===== src/rtl/piso_tx.sv =====
// piso_tx: parallel-in serial-out transmitter with valid/ready load and shift-enable pacing
module piso_tx #(
  parameter int WIDTH     = 8,
  parameter bit MSB_FIRST = 1'b1
) (
  input  logic             clk,
  input  logic             rst_n,
  input  logic [WIDTH-1:0] din,
  input  logic             din_valid,
  output logic             din_ready,
  input  logic             shift_en,
  output logic             sout,
  output logic             sout_valid,
  output logic             last,
  output logic             busy
);
  localparam int CW = $clog2(WIDTH);
  localparam logic [CW-1:0] CNT_END = CW'(WIDTH - 1);
  typedef enum logic {IDLE, SHIFT} state_t;
  state_t           state_q;
  logic [WIDTH-1:0] shreg_q, load_d, shift_d;
  logic [CW-1:0]    cnt_q;
  logic             sout_q, valid_q, last_q, first_d, next_d;
  // Bit order is resolved here; the shift register always holds only the bits still to be sent
  always_comb begin
    first_d = MSB_FIRST ? din[WIDTH-1] : din[0];
    next_d  = MSB_FIRST ? shreg_q[WIDTH-1] : shreg_q[0];
    load_d  = MSB_FIRST ? din << 1 : din >> 1;
    shift_d = MSB_FIRST ? shreg_q << 1 : shreg_q >> 1;
  end
  // Framing FSM: load on handshake, advance one bit per enabled edge, idle one cycle between words
  always_ff @(posedge clk or negedge rst_n) begin
    if (!rst_n) begin
      state_q <= IDLE;
      shreg_q <= '0;
      cnt_q   <= '0;
      sout_q  <= 1'b0;
      valid_q <= 1'b0;
      last_q  <= 1'b0;
    end else if (state_q == IDLE) begin
      if (din_valid) begin
        state_q <= SHIFT;
        shreg_q <= load_d;
        cnt_q   <= '0;
        sout_q  <= first_d;
        valid_q <= 1'b1;
        last_q  <= 1'b0;
      end
    end else if (shift_en) begin
      if (cnt_q == CNT_END) begin
        state_q <= IDLE;
        sout_q  <= 1'b0;
        valid_q <= 1'b0;
        last_q  <= 1'b0;
      end else begin
        shreg_q <= shift_d;
        cnt_q   <= cnt_q + CW'(1);
        sout_q  <= next_d;
        last_q  <= (cnt_q == CNT_END - CW'(1));
      end
    end
  end
  assign din_ready  = (state_q == IDLE) && rst_n;
  assign busy       = (state_q == SHIFT);
  assign sout       = sout_q;
  assign sout_valid = valid_q;
  assign last       = last_q;
endmodule


===== config.mk =====
export PLATFORM = ihp-sg13g2
export DESIGN_NAME = piso_tx
export DESIGN_NICKNAME = d
export VERILOG_FILES = /design/src/rtl/piso_tx.sv
export SDC_FILE = /design/constraint.sdc
export NUM_CORES = 1
export LEC_CHECK = 0
export BUFFER_PORTS_ARGS = -buffer_cell sg13g2_buf_2
export CORE_AREA = 22 22 85 88
export DETAILED_ROUTE_END_ITERATION = 12
export DIE_AREA = 0 0 107 110
export GPL_TIMING_DRIVEN = 0
export HOLD_SLACK_MARGIN = 0.1
export PLACE_DENSITY = 0.63
export SLEW_MARGIN = 20
export SYNTH_ARGS = -nofsm -noshare
export SYNTH_HDL_FRONTEND = slang
export SYNTH_SLANG_ARGS = --single-unit

===== constraint.sdc =====
create_clock -name clk -period 2 [get_ports clk]
set_input_delay 0.3 -clock clk [delete_from_list [all_inputs] [get_ports clk]]
set_output_delay 0.3 -clock clk [all_outputs]
set_load 0.05 [all_outputs]

===== ihp-sg13g2_excerpts/config.mk =====
# From ihp-sg13g2/config.mk (excerpt)
# A value set with ?= is a default, which the design's own settings replace.
export DONT_USE_CELLS += \
sg13g2_lgcp_1 \
sg13g2_sighold \
sg13g2_slgcp_1 \
sg13g2_dfrbp_2
export IO_PLACER_V ?= Metal2
export IO_PLACER_H ?= Metal3
export CORE_MARGIN ?= 17.5
export PLACE_DENSITY ?= 0.65
export MIN_ROUTING_LAYER    ?= Metal2
export MAX_ROUTING_LAYER    ?= Metal5

===== ihp-sg13g2_excerpts/tech.lef =====
# From ihp-sg13g2/lef/sg13g2_tech.lef (excerpt)
LAYER Metal2
  TYPE ROUTING ;
  DIRECTION VERTICAL ;
  PITCH 0.48 ;
  WIDTH 0.20 ;
END Metal2
LAYER Metal3
  TYPE ROUTING ;
  DIRECTION HORIZONTAL ;
  PITCH 0.42 ;
  WIDTH 0.20 ;
END Metal3
LAYER Metal4
  TYPE ROUTING ;
  DIRECTION VERTICAL ;
  PITCH 0.48 ;
  WIDTH 0.20 ;
END Metal4
LAYER Metal5
  TYPE ROUTING ;
  DIRECTION HORIZONTAL ;
  PITCH 0.42 ;
  WIDTH 0.20 ;
END Metal5
# From ihp-sg13g2/lef/sg13g2_stdcell.lef (excerpt)
SITE CoreSite
  CLASS CORE ;
  SIZE 0.48 BY 3.78 ;
END CoreSite

===== ihp-sg13g2_excerpts/setRC.tcl =====
# From ihp-sg13g2/setRC.tcl (excerpt)
# kohm/um and pF/um, for estimates until the routed wires are extracted.
set_layer_rc -layer Metal2 -resistance 2.53519E-03 -capacitance 1.69121E-04
set_layer_rc -layer Metal3 -resistance 1.54329E-03 -capacitance 1.82832E-04
set_layer_rc -layer Metal4 -resistance 6.31424E-04 -capacitance 1.66454E-04
set_layer_rc -layer Metal5 -resistance 6.84051E-04 -capacitance 8.57431E-05
set_wire_rc -signal -resistance 2.07259E-03 -capacitance 1.73072E-04
set_wire_rc -clock -resistance 2.48603E-03 -capacitance 1.44812E-04

===== ihp-sg13g2_excerpts/cells.lib =====
/* Excerpt of the cell library that the flow read, with its values unchanged. It holds, for a
   selection of cell families, the type with the most total area after synthesis of run 1. It also
   covers part of the worst setup path after layout of run 1. Some of that path's arcs have their
   delay table, in full. Other cells, attributes and tables are omitted. */
/* ihp-sg13g2/lib/sg13g2_stdcell_typ_1p20V_25C.lib */
library (sg13g2_stdcell_typ_1p20V_25C) {
  delay_model : table_lookup;
  capacitive_load_unit (1,pf);
  leakage_power_unit : "1pW";
  time_unit : "1ns";
  voltage_unit : "1V";
  nom_temperature : 25;
  nom_voltage : 1.2;
  operating_conditions (sg13g2_stdcell_typ_1p20V_25C) {
    process : 1;
    temperature : 25;
    voltage : 1.2;
  }
  lu_table_template (TIMING_DELAY_7x7ds1) {
    variable_1 : input_net_transition;
    variable_2 : total_output_net_capacitance;
  }
  cell (sg13g2_buf_2) {
    area : 9.072;
    pin (X) {
      direction : "output";
      function : "A";
      max_capacitance : 0.6;
      timing () {
        related_pin : "A";
        timing_sense : positive_unate;
        timing_type : combinational;
        cell_fall (TIMING_DELAY_7x7ds1) {
          index_1 ("0.0186, 0.0966, 0.174, 0.3294, 0.6408, 1.263, 2.5074");
          index_2 ("0.001, 0.0468, 0.078, 0.1296, 0.216, 0.36, 0.6");
          values ( \
            "0.0610477, 0.122568, 0.157706, 0.215185, 0.311077, 0.470558, 0.736255", \
            "0.0973287, 0.160149, 0.195372, 0.252816, 0.348678, 0.508213, 0.773823", \
            "0.121182, 0.185907, 0.221283, 0.278717, 0.374545, 0.533945, 0.799671", \
            "0.154834, 0.224317, 0.259635, 0.317004, 0.4127, 0.572011, 0.837483", \
            "0.200369, 0.278554, 0.314848, 0.371552, 0.466412, 0.625818, 0.890958", \
            "0.25536, 0.348347, 0.386094, 0.442896, 0.537948, 0.696205, 0.961124", \
            "0.323575, 0.436744, 0.478766, 0.539276, 0.635419, 0.794093, 1.05872" \
          );
        }
      }
    }
    pin (A) {
      direction : "input";
      capacitance : 0.00261926;
    }
  }
  cell (sg13g2_dfrbpq_1) {
    area : 48.9888;
    cell_leakage_power : 510.516;
    pin (Q) {
      direction : "output";
      function : "IQ";
      max_capacitance : 0.3;
      timing () {
        related_pin : "CLK";
        timing_sense : non_unate;
        timing_type : rising_edge;
        cell_rise (TIMING_DELAY_7x7ds1) {
          index_1 ("0.0186, 0.0966, 0.174, 0.3294, 0.6408, 1.263, 2.5074");
          index_2 ("0.001, 0.0234, 0.039, 0.0648, 0.108, 0.18, 0.3");
          values ( \
            "0.156312, 0.221556, 0.264872, 0.336742, 0.456284, 0.655461, 0.98727", \
            "0.193883, 0.259702, 0.303134, 0.374646, 0.494267, 0.693571, 1.02603", \
            "0.219552, 0.28525, 0.328671, 0.400172, 0.519756, 0.718981, 1.05283", \
            "0.258003, 0.323679, 0.367198, 0.438686, 0.558207, 0.75734, 1.0894", \
            "0.313349, 0.378983, 0.422406, 0.494019, 0.613563, 0.812697, 1.14462", \
            "0.389671, 0.455303, 0.498808, 0.570266, 0.689911, 0.889149, 1.22102", \
            "0.492522, 0.55849, 0.601935, 0.673454, 0.793027, 0.992345, 1.32417" \
          );
        }
      }
    }
    pin (CLK) {
      direction : "input";
      capacitance : 0.00276968;
    }
    pin (D) {
      direction : "input";
      capacitance : 0.00141962;
    }
    pin (RESET_B) {
      direction : "input";
      capacitance : 0.00508666;
    }
    ff (IQ,IQN) {
      clear : "RESET_B'";
      clocked_on : "CLK";
      next_state : "D";
    }
  }
  cell (sg13g2_inv_1) {
    area : 5.4432;
    cell_leakage_power : 63.0032;
    pin (Y) {
      direction : "output";
      function : "!(A)";
      max_capacitance : 0.3;
    }
    pin (A) {
      direction : "input";
      capacitance : 0.00286745;
    }
  }
  cell (sg13g2_mux2_1) {
    area : 18.144;
    cell_leakage_power : 246.339;
    pin (X) {
      direction : "output";
      function : "(!S*A0)+(S*A1)";
      max_capacitance : 0.3;
    }
    pin (A0) {
      direction : "input";
      capacitance : 0.00278055;
    }
    pin (A1) {
      direction : "input";
      capacitance : 0.00288461;
    }
    pin (S) {
      direction : "input";
      capacitance : 0.00505031;
    }
  }
  cell (sg13g2_nor2b_1) {
    area : 9.072;
    cell_leakage_power : 130.258;
    pin (Y) {
      direction : "output";
      function : "!(A+!B_N)";
      max_capacitance : 0.3;
      timing () {
        related_pin : "A";
        timing_sense : negative_unate;
        timing_type : combinational;
        cell_fall (TIMING_DELAY_7x7ds1) {
          index_1 ("0.0186, 0.0966, 0.174, 0.3294, 0.6408, 1.263, 2.5074");
          index_2 ("0.001, 0.0234, 0.039, 0.0648, 0.108, 0.18, 0.3");
          values ( \
            "0.0218649, 0.0737125, 0.108211, 0.165156, 0.260477, 0.419347, 0.684112", \
            "0.0430792, 0.119788, 0.157283, 0.215415, 0.310776, 0.469645, 0.734273", \
            "0.0544813, 0.15415, 0.198173, 0.261727, 0.359744, 0.518857, 0.783385", \
            "0.0687593, 0.205549, 0.262289, 0.339516, 0.449647, 0.615229, 0.880707", \
            "0.0872191, 0.280762, 0.358065, 0.460062, 0.597672, 0.79008, 1.07372", \
            "0.108967, 0.384378, 0.495463, 0.635317, 0.822715, 1.06855, 1.40809", \
            "0.130693, 0.515384, 0.677396, 0.882971, 1.1426, 1.48354, 1.92662" \
          );
        }
      }
    }
    pin (A) {
      direction : "input";
      capacitance : 0.00292348;
    }
    pin (B_N) {
      direction : "input";
      capacitance : 0.00226593;
    }
  }
  cell (sg13g2_o21ai_1) {
    area : 9.072;
    cell_leakage_power : 126.64;
    pin (Y) {
      direction : "output";
      function : "!((A1+A2)*B1)";
      max_capacitance : 0.3;
    }
    pin (A1) {
      direction : "input";
      capacitance : 0.00337155;
    }
    pin (A2) {
      direction : "input";
      capacitance : 0.0033406;
    }
    pin (B1) {
      direction : "input";
      capacitance : 0.00320963;
    }
  }
}

# After elaboration in Yosys (flattened, before gate mapping)
# Index checks and enable logic that the tools add are counted.
[totals]
ff_bits = 15
inputBits = 12
output_inout_bits = 5
wordCells = 42
[op_classes]
n_addsub = 1
eq_ne = 5
muxes = 24
n_bitwise = 1
reduce_logical = 5
[op_table]
columns = ["operator", "count"]
rows = [
  ["two-way mux 8 bit", 4],
  ["two-way mux 1 bit", 16],
  ["two-way mux 3 bit", 4],
  ["== test 3 bit, second input constant", 2],
  ["AND reduction 3 bit", 2],
  ["inequality test 2 bit, second input constant", 2],
  ["adder 3 x 1 -> 3 bit, second input constant", 1],
  ["inequality test 2 x 1 -> 1 bit, second input constant", 1],
  ["AND reduction 2 bit", 1],
  ["nonzero test 2 bit", 1],
  ["logical AND 1 bit", 1],
  ["inverter 1 bit", 1],
]

# Depth between registers and ports, before layout
# Gate-level depths: netlist of run 1.
[depth]
depth_word = 4
ltp_mapped = 5
depth_no_buf = 3

# Worst setup path after synthesis of run 1
# OpenSTA, ideal clock, no wires.
[synth_timing]
path_kind = "reg-to-output"
startpoint = "register state_q (netlist: busy)"
endpoint = "output port din_ready"
t_arrival_ns = 0.881
path_slack_ns = 0.819
stages_incl_launch_ff = 4
n_path_buf = 2
cell_sequence = "dfrbpq_1 > buf_2 > buf_2 > nor2b_1"
[synth_between]
elab_chain_len = 2
[synth_lines]
columns = ["element", "line", "text"]
rows = [
  ["from (decl)", "20", "state_t state_q;"],
  ["from (signal assigned)", "34", "state_q <= IDLE;"],
  ["from (signal assigned)", "42", "state_q <= SHIFT;"],
  ["from (signal assigned)", "51", "state_q <= IDLE;"],
  ["inverter 1 bit", "63", "assign din_ready = (state_q == IDLE) && rst_n;"],
  ["logical AND 1 bit", "63", ""],
  ["to (decl)", "10", "output logic din_ready,"],
]
# Every way passes these cells.

# Worst setup path in the final report of run 1
# Ends and elaborated chain as after synthesis.

# Cells and area after synthesis of run 1, for the excerpt's cell types
[synth_cell_usage]
columns = ["lib_cell", "count", "area_um2"]
rows = [
  ["dfrbpq_1", 14, 685.8],
  ["mux2_1", 13, 235.9],
  ["o21ai_1", 7, 63.5],
  ["nor2b_1", 4, 36.3],
  ["inv_1", 6, 32.7],
  ["buf_2", 2, 18.1],
  ["types not in the excerpt (11)", 21, 212.2],
  ["total", 67, 1284.5],
]

# Slew, load and delay along the final worst setup path of run 1
# With extracted wires. A load is pins plus wire; the timer also models wire resistance, so a delay can differ from the table's value at that load.
[layout_launch]
path_kind = "reg-to-output"
launch_clk_at_ns = 0.1733
[layout_path_arcs]
columns = ["lib_cell", "pins", "edge_in_out", "wire_delay_in_ns", "input_slew_ns", "fanout", "load_pF", "arc_delay_ns", "out_arrival_ns"]
rows = [
  ["dfrbpq_1", "CLK->Q", "rise->rise", 0.0000, 0.0793, 2, 0.0082, 0.2066, 0.3799],
  ["buf_2", "A->X", "rise->rise", 0.0000, 0.0432, 6, 0.0336, 0.1176, 0.4976],
  ["buf_2", "A->X", "rise->rise", 0.0004, 0.0778, 3, 0.0114, 0.1006, 0.5985],
  ["buf_1", "A->X", "rise->rise", 0.0000, 0.0361, 8, 0.0411, 0.1722, 0.7708],
  ["nor2b_1", "A->Y", "rise->fall", 0.0001, 0.1723, 1, 0.0036, 0.0655, 0.8364],
  ["buf_2", "A->X", "fall->fall", 0.0000, 0.0450, 1, 0.0530, 0.1417, 0.9782],
]
[layout_capture]
t_arrival_ns = 0.9790
required_ns = 1.7000
path_slack_ns = 0.7210

==> summary.md, run 1 <==
| Metric | Value |
|---|---|
| PwrDens | 756 nW/um^2 |
| Post-synthesis mux area share | 18.4% |
| CTS Sinks | 14 |
| Total power | 0.00112 W |
| CP startpoint kind | flop |
| Flops & latches, synth | 14 |
| Top-Level Pins | 17 |
| Initial antenna violation count | 0 |
| Period utilisation layout | 64.0% |
| Top-count cell post-synth | dfrbpq_1 |
| WP data arrival | 0.98 ns |
| Tap Count | 0 |
| Final hold vios | 0 |
| Routed WL per cell | 24.5 um |
| Total negative slack | 0 ns |
| Mapped Nets | 79 |
| CTS tree | done |
| Worst skew pair latency | 0.17 ns |
| First-pass GRT wire length | 3.48 mm |
| Fraction of layout cells with a size suffix above 1 | 24.4% |
| Top cell type's share of synthesized area | 53.4% |
| Pleak | 166 nW |
| Final Non-Filler Cells | 90 |
| Post-Synthesis Cell Area | 1280 sq um |
| Die area | 11,800 sq um |
| Hold Path Class | in2reg |
| Ranking of synthesized cells by area | dfrbpq_1 53%, mux2_1 18%, o21ai_1 4.9% |
| Final Max Slew Viols | 0 |
| Setup Buffers After CTS | 0 |
| Mean Syn Cell Area | 19.2 sq um |
| Max Root-Sink Buffers | 2 |
| Warning count from the yosys run | 1 |
| Die width | 107 um |
| Row cnt | 17 |
| Hold buffers post-CTS | 0 |
| Rel. slew slack | 91.4% |
| Vias in the first global route | 553 |
| Sequential area share after synthesis | 53.4% |
| Antenna fix cells | 0 |
| Final Net Count | 104 |
| Core Util, Final | 36.8% |
| Simple-gate share of the synthesized area | 12.4% |
| Die H | 110 um |
| IO Port Bufs | 16 |
| Largest family of logic cells by synthesized area | multiplexers |
| Tmin final | 1.28 ns |
| Final setup violation count | 0 |
| Tot GR Track Use | 2.73% |
| Detailed Place HPWL | 1.76 mm |
| Required time of the worst setup path | 1.70 ns |
| Area grow syn2layout | 15.7% |
| Ys flop type | dfrbpq_1 |
| Distinct cells, synth | 17 |
| Cells after Synth | 67 |
| H-tree levels | 1 |
| Worst Skew | 0.00139 ns |
| Xor and xnor area share after synthesis | 0% |
| Slew @ Worst Pin | 0.217 ns |
| Reg clk slew, reported paths | 0.08 ns |
| Post-cts resize count | 0 |
| Via density | 5.81 |
| CP Max Fanout | 8 |
| Clk root buf | buf_2 |
| Status | finished clean |
| Grt ovf | 0 |
| Maximum vdd drop | 1.57 mV |
| First drt pass iteration count | 4 |
| Largest net degree at the start of global routing | 9 |
| Worst hold slack | 0.278 ns |
| Final Wtd Congestion | 0.482 |
| Top cells by count, synth | 14 x dfrbpq_1, 13 x mux2_1, 7 x o21ai_1, 6 x inv_1, 4 x nor2b_1 |
| DRT antenna net count | 0 |
| Num CTS Buffers | 3 |
| Drt first-iter violations | 15 |
| Critical path class | reg2out |
| RSZ-0062 raised after global routing | false |
| CP Capture Type | output port |
| Initial core utilization | 31.8% |
| Post-route DRC violation count | 0 |
| Final WL | 2.21 mm |
| Complex-gate fraction of the synthesized area | 10.0% |
| Yosys top cell by area | dfrbpq_1 |
| Core area | 4040 sq um |
| Total number of vias | 523 |
| Dpl cells | 87 |
| Pins over their fanout limit | 0 |
| Max-Cap Viols | 0 |
| Achievable frequency | 782 MHz |
## cells in the final DEF (no fill, tap or decap)
master	count
nand2b_1	2
buf_8	1
nand4_1	1
a21oi_1	2
dfrbpq_1	14
and2_1	3
nand3_1	2
inv_1	6
nand3b_1	1
nor2b_1	4
o21ai_1	7
buf_1	4
a22oi_1	2
mux2_1	13
buf_2	21
a21o_1	2
nand2_1	2
nor2_1	3
## per-layer routing
| layer | routed length (um) | global-route usage, % | share of wire, % | vias up |
|---|---|---|---|---|
| Metal1 | - | - | - | 286 |
| Metal2 | 1170 | 6.66 | 53 | 237 |
| Metal3 | 1030 | 4.49 | 47 | 0 |
| Metal4 | 0 | 0 | 0 | 0 |
| Metal5 | 0 | 0 | 0 | - |
## sequential cells by signal, summed over array words and instances (netlist names)
signal      count
busy            1
sout            1
sout_valid      1
shreg_q         7
cnt_q           3
last            1
## path summary, 6_finish.rpt
check                                  startpoint                endpoint  slack [ns]  depth (start not counted)
max reg2reg                  cnt_q[0]$_DFFE_PN0P_  shreg_q[5]$_DFFE_PN0P_        0.84                          5
min reg2reg                shreg_q[1]$_DFFE_PN0P_  shreg_q[1]$_DFFE_PN0P_        0.31                          2
min in group asynchronous                   rst_n  sout_valid$_DFFE_PN0P_        0.52                          2
max                                busy$_DFF_PN0_               din_ready        0.72                          5
min                                        din[0]  shreg_q[1]$_DFFE_PN0P_        0.28                          3
max in group asynchronous                   rst_n  shreg_q[1]$_DFFE_PN0P_        1.45                          2
## cells by family (layout without fill, tap and decap cells)
kind of cell,Yosys count,after routing
AND/OR/NAND/NOR,18,18
flip-flops,14,14
AO/OA/AOI/OAI,13,13
multiplexers,13,13
buffers and inverters,9,32
## per-stage QoR
stage / area, sq um / setup WS [ns]
after detailed placement: 1460 / 0.755
after global routing: 1490 / 0.638
after global placement: 1430 / 0.888
final: 1490 / 0.721
after CTS: 1490 / 0.699
after floorplan: 1280 / 0.819
## power by group
| group | switching (W) | internal, W |
|---|---|---|
| Sequential | 0.0000540 | 0.000546 |
| Clock | 0.0000560 | 0.0000303 |
| Combinational | 0.000210 | 0.000228 |
## area by class of cell
cell class / count / area (sq um)
multi-input cells: 44 / 524
clock buffers: 3 / 27.2
flip-flops and latches: 14 / 686
repair buffers: 20 / 174
fillers: 270 / 2550
inverters: 6 / 32.7
plain buffers: 3 / 41.7
## worst max-delay path: stages (launching register included)
cell and delay (ns):
dfrbpq_1 0.21, buf_2 0.12, buf_2 0.10, buf_1 0.17
nor2b_1 0.07, buf_2 0.14
(Power assumes the default switching activity.)
==> inputs of run 2 (changes only) <==
- ABC_AREA: unset -> 1
- PLACE_DENSITY: 0.63 -> 0.65
- clock period: 2 -> 1.3 ns (I/O delays scaled with it)
==> run 2 against run 1 <==
Global-route usage grew 0.48 points; final area increased by 9.3%; register-to-register slack worse by 0.74 ns; highest routed layer is now Metal4; synthesized cell count increased by 40%; clock power rose by 53%; count of clock-buffer cells in the layout unchanged; combinational power is 14% higher; routed wire length is 12% higher; worst hold slack got worse by 0.086 ns; first-iteration DRC count rose to 2.7 times the previous value; critical endpoint is now shreg_q[2]$_DFFE_PN0P_.
==> summary.md, run 2 <==
| Metric | Value |
|---|---|
| Hold buffers post-CTS | 0 (unchanged) |
| WP data arrival | 1.26 ns (+0.28 ns) |
| Antenna fix cells | 0 (unchanged) |
| Final setup violation count | 0 (unchanged) |
| Pleak | 159 nW (-3.9%) |
| Top cell type's share of synthesized area | 50.1% (-3.3 points) |
| Critical path class | reg2reg |
| RSZ-0062 raised after global routing | false |
| Routed Metal2 length | 1.32 mm (+12%) |
| H-tree levels | 1 (unchanged) |
| DR WL Metal4 | 12 um (+12 um) |
| Worst skew pair latency | 0.17 ns (about the same) |
| CP Max Fanout | 8 (unchanged) |
| Non-Filler Cell Area, Final | 1620 sq um (+9.3%) |
| Comb pwr share | 34.0% (-4.9 points) |
| Die H | 110 um (unchanged) |
| Ys flop type | dfrbpq_1 |
| Tot GR Track Use | 3.21% (+0.48 points) |
| Hold path cells | 3 (unchanged) |
| Ranking of synthesized cells by area | dfrbpq_1 50%, nand2_1 19%, nand3_1 7.3% |
| Sw Ratio | 29.2% (+0.70 points) |
| Final Max Slew Viols | 0 (unchanged) |
| Distinct cells, synth | 15 (-2) |
| CP Capture Type | flop |
| Clk root buf | buf_2 |
| Initial antenna violation count | 0 (unchanged) |
| Hold Path Class | in2reg |
| Post-route DRC violation count | 0 (unchanged) |
| Reg clk slew, reported paths | 0.08 ns (about the same) |
| Slew @ Worst Pin | 0.218 ns (+0.00163 ns) |
| CTS tree | done |
| DRT antenna net count | 0 (unchanged) |
| Rel. slew slack | 91.3% (about the same) |
| Setup Buffers After CTS | 0 (unchanged) |
| Final hold vios | 0 (unchanged) |
| Placement Cell Area | 1560 sq um (+7.2%) |
| Achievable frequency | 835 MHz |
| Top cells by count, synth | 35 x nand2_1, 14 x dfrbpq_1, 11 x nand3_1, 10 x o21ai_1, 9 x inv_1 |
| Top sig layer | Metal4 |
| Commonest non-fill, non-tap cell in the layout | nand2_1 |
| Via density | 5.29 (-8.9%) |
| Num CTS Buffers | 3 (unchanged) |
| Final Wtd Congestion | 0.484 (+0.52%) |
| Max-Cap Viols | 0 (unchanged) |
| Cells after Synth | 94 (+40%) |
| Total number of vias | 635 (+21%) |
| Worst hold slack | 0.192 ns (-0.0861 ns) |
| Routed WL per cell | 20.7 um (-16%) |
| Pins over their fanout limit | 0 (unchanged) |
| CP startpoint kind | flop |
| First drt pass iteration count | 4 (unchanged) |
| Flop pwr share | 57.1% (+3.7 points) |
| Die area | 11,800 sq um (unchanged) |
| Grt ovf | 0 (unchanged) |
| Top-Level Pins | 17 (unchanged) |
| Status | finished clean |
| IO Port Bufs | 16 (unchanged) |
| Mapped Nets | 106 (+34%) |
| Die width | 107 um (unchanged) |
| Max FFs per register | 7 (unchanged) |
| Top-count cell post-synth | nand2_1 |
| Tmin final | 1.20 ns |
| Row cnt | 17 (unchanged) |
| CTS Sinks | 14 (unchanged) |
| Sw Pwr | 0.000429 W (+34%) |
| Yosys top cell by area | dfrbpq_1 |
| Final WL | 2.48 mm (+12%) |
| Initial core utilization | 33.9% (+2.1 points) |
| Final Net Count | 134 (+29%) |
| Required time of the worst setup path | 1.36 ns (-0.34 ns) |
| Max Root-Sink Buffers | 2 (unchanged) |
| Maximum vdd drop | 5.72 mV (+260%) |
| R2r worst-path depth | 11 (+6) |
| Top reg by flops | shreg_q |
| Drt first-iter violations | 40 (+25) |
| Vias in the first global route | 680 (+23%) |
| Detailed Place HPWL | 1.96 mm (+11%) |
| Largest net degree at the start of global routing | 9 (unchanged) |
| First-pass GRT wire length | 4.08 mm (+17%) |
| Warning count from the yosys run | 1 (unchanged) |
| Core area | 4040 sq um (unchanged) |
| Period utilisation layout | 92.1% |
| Mean Syn Cell Area | 14.6 sq um (-24%) |
| Worst Skew | 0.00381 ns (+0.00242 ns) |
| Biggest regs | shreg_q x7, cnt_q x3 |
| Clock power frac | 9.0% (+1.3 points) |
| Post-Synthesis Cell Area | 1370 sq um (+6.5%) |
| Internal power | 0.00104 W (+30%) |
| Most frequent cells in the layout | 35 x nand2_1, 22 x buf_2, 13 x dfrbpq_1 |
| Fraction of layout cells with a size suffix above 1 | 26.7% (+2.2 points) |
| Area grow syn2layout | 18.7% |
| Tap Count | 0 (unchanged) |
| Sequential area share after synthesis | 50.1% (-3.3 points) |
| PwrDens | 906 nW/um^2 (+20%) |
| Metal3 Wirelength | 1.15 mm (+11%) |
| Flops & latches, synth | 14 (unchanged) |
==> run 2: cell count changes in the layout (fill, tap and decap cells not counted), sizes merged, moves of 3 or more <==
cell    before  now
and2         3    0
buf         26   30
inv          6   10
mux2        13    0
nand2        2   37
nand2b       2    5
nand3        2   11
nor2         3    0
o21ai        7   10
==> run 2: area by class of cell <==
cell class / count / area (sq um)
timing repair buffer: 23 / 223
buffer: 4 / 76.2
clock buffer: 3 / 27.2
multi-input combinational: 66 / 550
fill: 262 / 2420
sequential: 14 / 688
inverter: 10 / 59.9
==> run 2: through the flow <==
stage | utilization, % | TNS [ns] | std cells | setup slack, ns | total power (W)
after floorplan | - | 0 | 94 | 0.221 | 0.00120
after global placement | 37.4 | 0 | 110 | 0.356 | 0.00131
after detailed placement | 38.7 | -0.897 | 117 | -0.118 | 0.00134
after CTS | 39.6 | 0 | 120 | 0.0129 | 0.00147
after global routing | 40.2 | 0 | 120 | 0.0167 | 0.00156
final | 40.2 | 0 | 120 | 0.103 | 0.00147
==> run 2: path summary, 6_finish.rpt <==
path | from | to | slack [ns]
setup / recovery | busy$_DFF_PN0_ | shreg_q[2]$_DFFE_PN0P_ | 0.10
hold / removal | din[0] | shreg_q[1]$_DFFE_PN0P_ | 0.19
setup reg to reg | busy$_DFF_PN0_ | shreg_q[2]$_DFFE_PN0P_ | 0.10
hold reg to reg | last$_DFFE_PN0P_ | last$_DFFE_PN0P_ | 0.30
max in group asynchronous | rst_n | shreg_q[5]$_DFFE_PN0P_ | 0.85
min in group asynchronous | rst_n | busy$_DFF_PN0_ | 0.42
==> run 2: what timing repair did <==
item                                   in CTS  in global routing
setup endpoints to repair                   9                  9
gates resized for setup                     4                  5
endpoints found under the hold margin       0                  0
==> run 2: power by group through the flow <==
stage	Clock [W]	Sequential, W	Combinational, W
finish	0.000132	0.000840	0.000500
global route	0.000148	0.000853	0.000555
CTS	0.000137	0.000840	0.000493
detailed placement	0	0.000854	0.000484
global placement	0	0.000848	0.000458
floorplan	0	0.000906	0.000293
==> run 2: critical path, cell delays in order, from the launching register on <==
cell and delay (ns):
dfrbpq_2 0.23, buf_16 0.08, buf_2 0.13, inv_4 0.04, nand2_2 0.05, nand3_1 0.08, buf_4 0.09, buf_2 0.11
nand2_2 0.06, buf_4 0.12, nand2_1 0.05, nand2_1 0.04
==> run 2: cells by family after synthesis <==
family	Yosys count	synth area share [%]
AND/OR/NAND/NOR	55	32.5
flip-flops	14	50.1
AO/OA/AOI/OAI	11	7.42
buffers and inverters	14	9.95
==> run 2: per-layer routing <==
layer	GRT usage (%)	vias to the layer above
Metal5	0	-
Metal4	0	0
Metal2	7.72	272
Metal1	-	359
Metal3	5.35	4
==> inputs of run 3 (changes only) <==
- BUFFER_PORTS_ARGS: -buffer_cell sg13g2_buf_2 -> -buffer_cell sg13g2_buf_4
==> run 3 against run 2 <==
Clock power about the same; flip-flop and latch count unchanged; largest power group unchanged; power up 1.7%; first-iteration DRC count down 5.0%; sequential share of layout area down 1.9 points; global-route usage up 0.28 points; combinational power up 5.2%; largest cell class unchanged; die area unchanged.
==> summary.md, run 3 (synthesis gave the netlist of run 2 again) <==
| Metric | Value |
|---|---|
| Status | finished clean |
| Max-Cap Viols | 0 (unchanged) |
| CP delay by family, top | buffers and inverters |
| Most frequent cells in the layout | 35 x nand2_1, 19 x buf_4, 13 x dfrbpq_1 |
| Hold Path Class | in2reg |
| Biggest regs | shreg_q x7, cnt_q x3 |
| Hold path cells | 3 (unchanged) |
| Placement Cell Area | 1650 sq um (+5.6%) |
| Die area | 11,800 sq um (unchanged) |
| Max stage delay on crit path | 0.22 ns (about the same) |
| Reg clk slew, reported paths | 0.08 ns (about the same) |
| CTS tree | done |
| Sw Pwr | 0.000431 W (+0.45%) |
| Clk root buf | buf_2 |
| Slew @ Worst Pin | 0.211 ns (-0.00714 ns) |
| H-tree levels | 1 (unchanged) |
| Initial antenna violation count | 0 (unchanged) |
| Post-route DRC violation count | 0 (unchanged) |
| CP Max Fanout | 8 (unchanged) |
| Internal power | 0.00107 W (+2.2%) |
| Die width | 107 um (unchanged) |
| Pleak | 154 nW (-3.0%) |
| Period utilisation layout | 92.3% (+0.24 points) |
| Sw Ratio | 28.8% (-0.36 points) |
| Drt first-iter violations | 38 (-5.0%) |
| CP startpoint kind | flop |
| Worst path slowest cell | dfrbpq_2 |
| Tot GR Track Use | 3.49% (+0.28 points) |
| Final Wtd Congestion | 0.484 (unchanged) |
| Area grow syn2layout | 24.1% |
| Via density | 5.33 (+0.79%) |
| DRT antenna net count | 0 (unchanged) |
| Maximum vdd drop | 13.5 mV (+140%) |
| Total number of vias | 640 (+0.79%) |
| Max FFs per register | 7 (unchanged) |
| Grt ovf | 0 (unchanged) |
| Worst Path Buf+Inv | 5 (-1) |
| Rel. slew slack | 91.6% (+0.28 points) |
| Detailed Place HPWL | 1.93 mm (-1.3%) |
| Tap Count | 0 (unchanged) |
| R2r worst-path depth | 11 (unchanged) |
| Initial core utilization | 33.9% (unchanged) |
| Top-Level Pins | 17 (unchanged) |
| Top reg by flops | shreg_q |
| Setup Buffers After CTS | 0 (unchanged) |
| Num CTS Buffers | 3 (unchanged) |
| Critical path class | reg2out |
| Required time of the worst setup path | 1.11 ns (-0.25 ns) |
| Non-Filler Cell Area, Final | 1700 sq um (+4.6%) |
| Area of the multi-input gates | 546 sq um (-0.66%) |
| Die H | 110 um (unchanged) |
| Antenna fix cells | 0 (unchanged) |
| Final WL | 2.51 mm (+1.1%) |
| Tmin final | 1.20 ns (+0.00309 ns) |
| PwrDens | 881 nW/um^2 (-2.7%) |
| First drt pass iteration count | 4 (unchanged) |
| Pins over their fanout limit | 0 (unchanged) |
| Worst Skew | 0.000990 ns (-0.00282 ns) |
| Max Root-Sink Buffers | 2 (unchanged) |
| Reg area | 688 sq um (unchanged) |
| Routed WL per cell | 20.9 um (+1.1%) |
| Fillers | 264 (+0.76%) |
| Clock power frac | 8.9% (about the same) |
| CP Capture Type | output port |
| Final setup violation count | 0 (unchanged) |
| CTS Sinks | 14 (unchanged) |
| Core area | 4040 sq um (unchanged) |
| IO Port Bufs | 16 (unchanged) |
| Core Util, Final | 42.0% (+1.8 points) |
| Vias in the first global route | 715 (+5.1%) |
| Commonest non-fill, non-tap cell in the layout | nand2_1 |
| First-pass GRT wire length | 4.50 mm (+10%) |
| Crit path depth | 6 (-5) |
| Final hold vios | 0 (unchanged) |
| Fraction of layout cells with a size suffix above 1 | 25.8% (-0.83 points) |
| Final Net Count | 134 (unchanged) |
| Largest net degree at the start of global routing | 9 (unchanged) |
| Flop pwr share | 56.0% (-1.1 points) |
| WP data arrival | 1.01 ns (-0.25 ns) |
| Final Max Slew Viols | 0 (unchanged) |
| Cell chain of the critical path | buf_16, buf_4, buf_2, buf_2, nor2b_1, buf_4 |
| Achievable frequency | 833 MHz (-0.26%) |
| RSZ-0062 raised after global routing | false |
| Comb pwr share | 35.1% (+1.1 points) |
| Row cnt | 17 (unchanged) |
| Worst skew pair latency | 0.17 ns (about the same) |
[run 3: final timing paths]
path,end,from,slack (ns)
max in group asynchronous,cnt_q[1]$_DFFE_PN0P_,rst_n,0.85
worst max register to register,shreg_q[3]$_DFFE_PN0P_,busy$_DFF_PN0_,0.11
worst max-delay path,din_ready,busy$_DFF_PN0_,0.1
min in group asynchronous,busy$_DFF_PN0_,rst_n,0.43
worst min register to register,sout_valid$_DFFE_PN0P_,sout_valid$_DFFE_PN0P_,0.30
worst min-delay path,shreg_q[1]$_DFFE_PN0P_,din[0],0.18
[run 3: layout make-up]
type / count / area share (%)
multi-input cells: 66 / 32.2
flip-flops and latches: 14 / 40.5
repair buffers: 23 / 17.7
inverters: 10 / 3.53
clock buffers: 3 / 1.60
plain buffers: 4 / 4.49
[run 3: power groups by stage]
| stage | Combinational [W] | Sequential, W | Clock, W |
|---|---|---|---|
| 3_3_place_gp | 0.000486 | 0.000849 | 0 |
| 5_1_grt | 0.000592 | 0.000850 | 0.000154 |
| 4_1_cts | 0.000520 | 0.000839 | 0.000139 |
| 3_5_place_dp | 0.000509 | 0.000854 | 0 |
| 2_1_floorplan | 0.000293 | 0.000906 | 0 |
| 6_report | 0.000526 | 0.000838 | 0.000133 |
[run 3: stage by stage]
| step | power, W | hold WS (ns) | setup TNS (ns) | setup slack, ns | cells |
|---|---|---|---|---|---|
| final | 0.00150 | 0.181 | 0 | 0.0995 | 120 |
| after detailed placement | 0.00136 | 0.283 | -1.07 | -0.147 | 117 |
| after CTS | 0.00150 | 0.175 | 0 | 0.0179 | 120 |
| after global routing | 0.00160 | 0.189 | 0 | 0.00272 | 120 |
| after global placement | 0.00134 | 0.278 | 0 | 0.346 | 110 |
| after floorplan | 0.00120 | 0.266 | 0 | 0.221 | 94 |
[run 3: metal layers]
layer,routed length [um],global-route usage [%],share of wire [%],vias to the layer above
Metal2,1310,8.33,52,272
Metal4,12,0,0.48,2
Metal1,-,-,-,359
Metal3,1170,5.86,47,7
Metal5,10,0,0.40,-
[run 3: worst min-delay path, delay by kind of cell]
| kind | cells | cell delay [ns] |
|---|---|---|
| buf+inv | 1 | 0.06 |
| simple gates | 2 | 0.08 |
[run 3: what timing repair did]
item                                    in CTS  in global routing
endpoints found under the setup margin       9                  9
hold buffers                                 0                  0
gates resized for setup                      4                  3
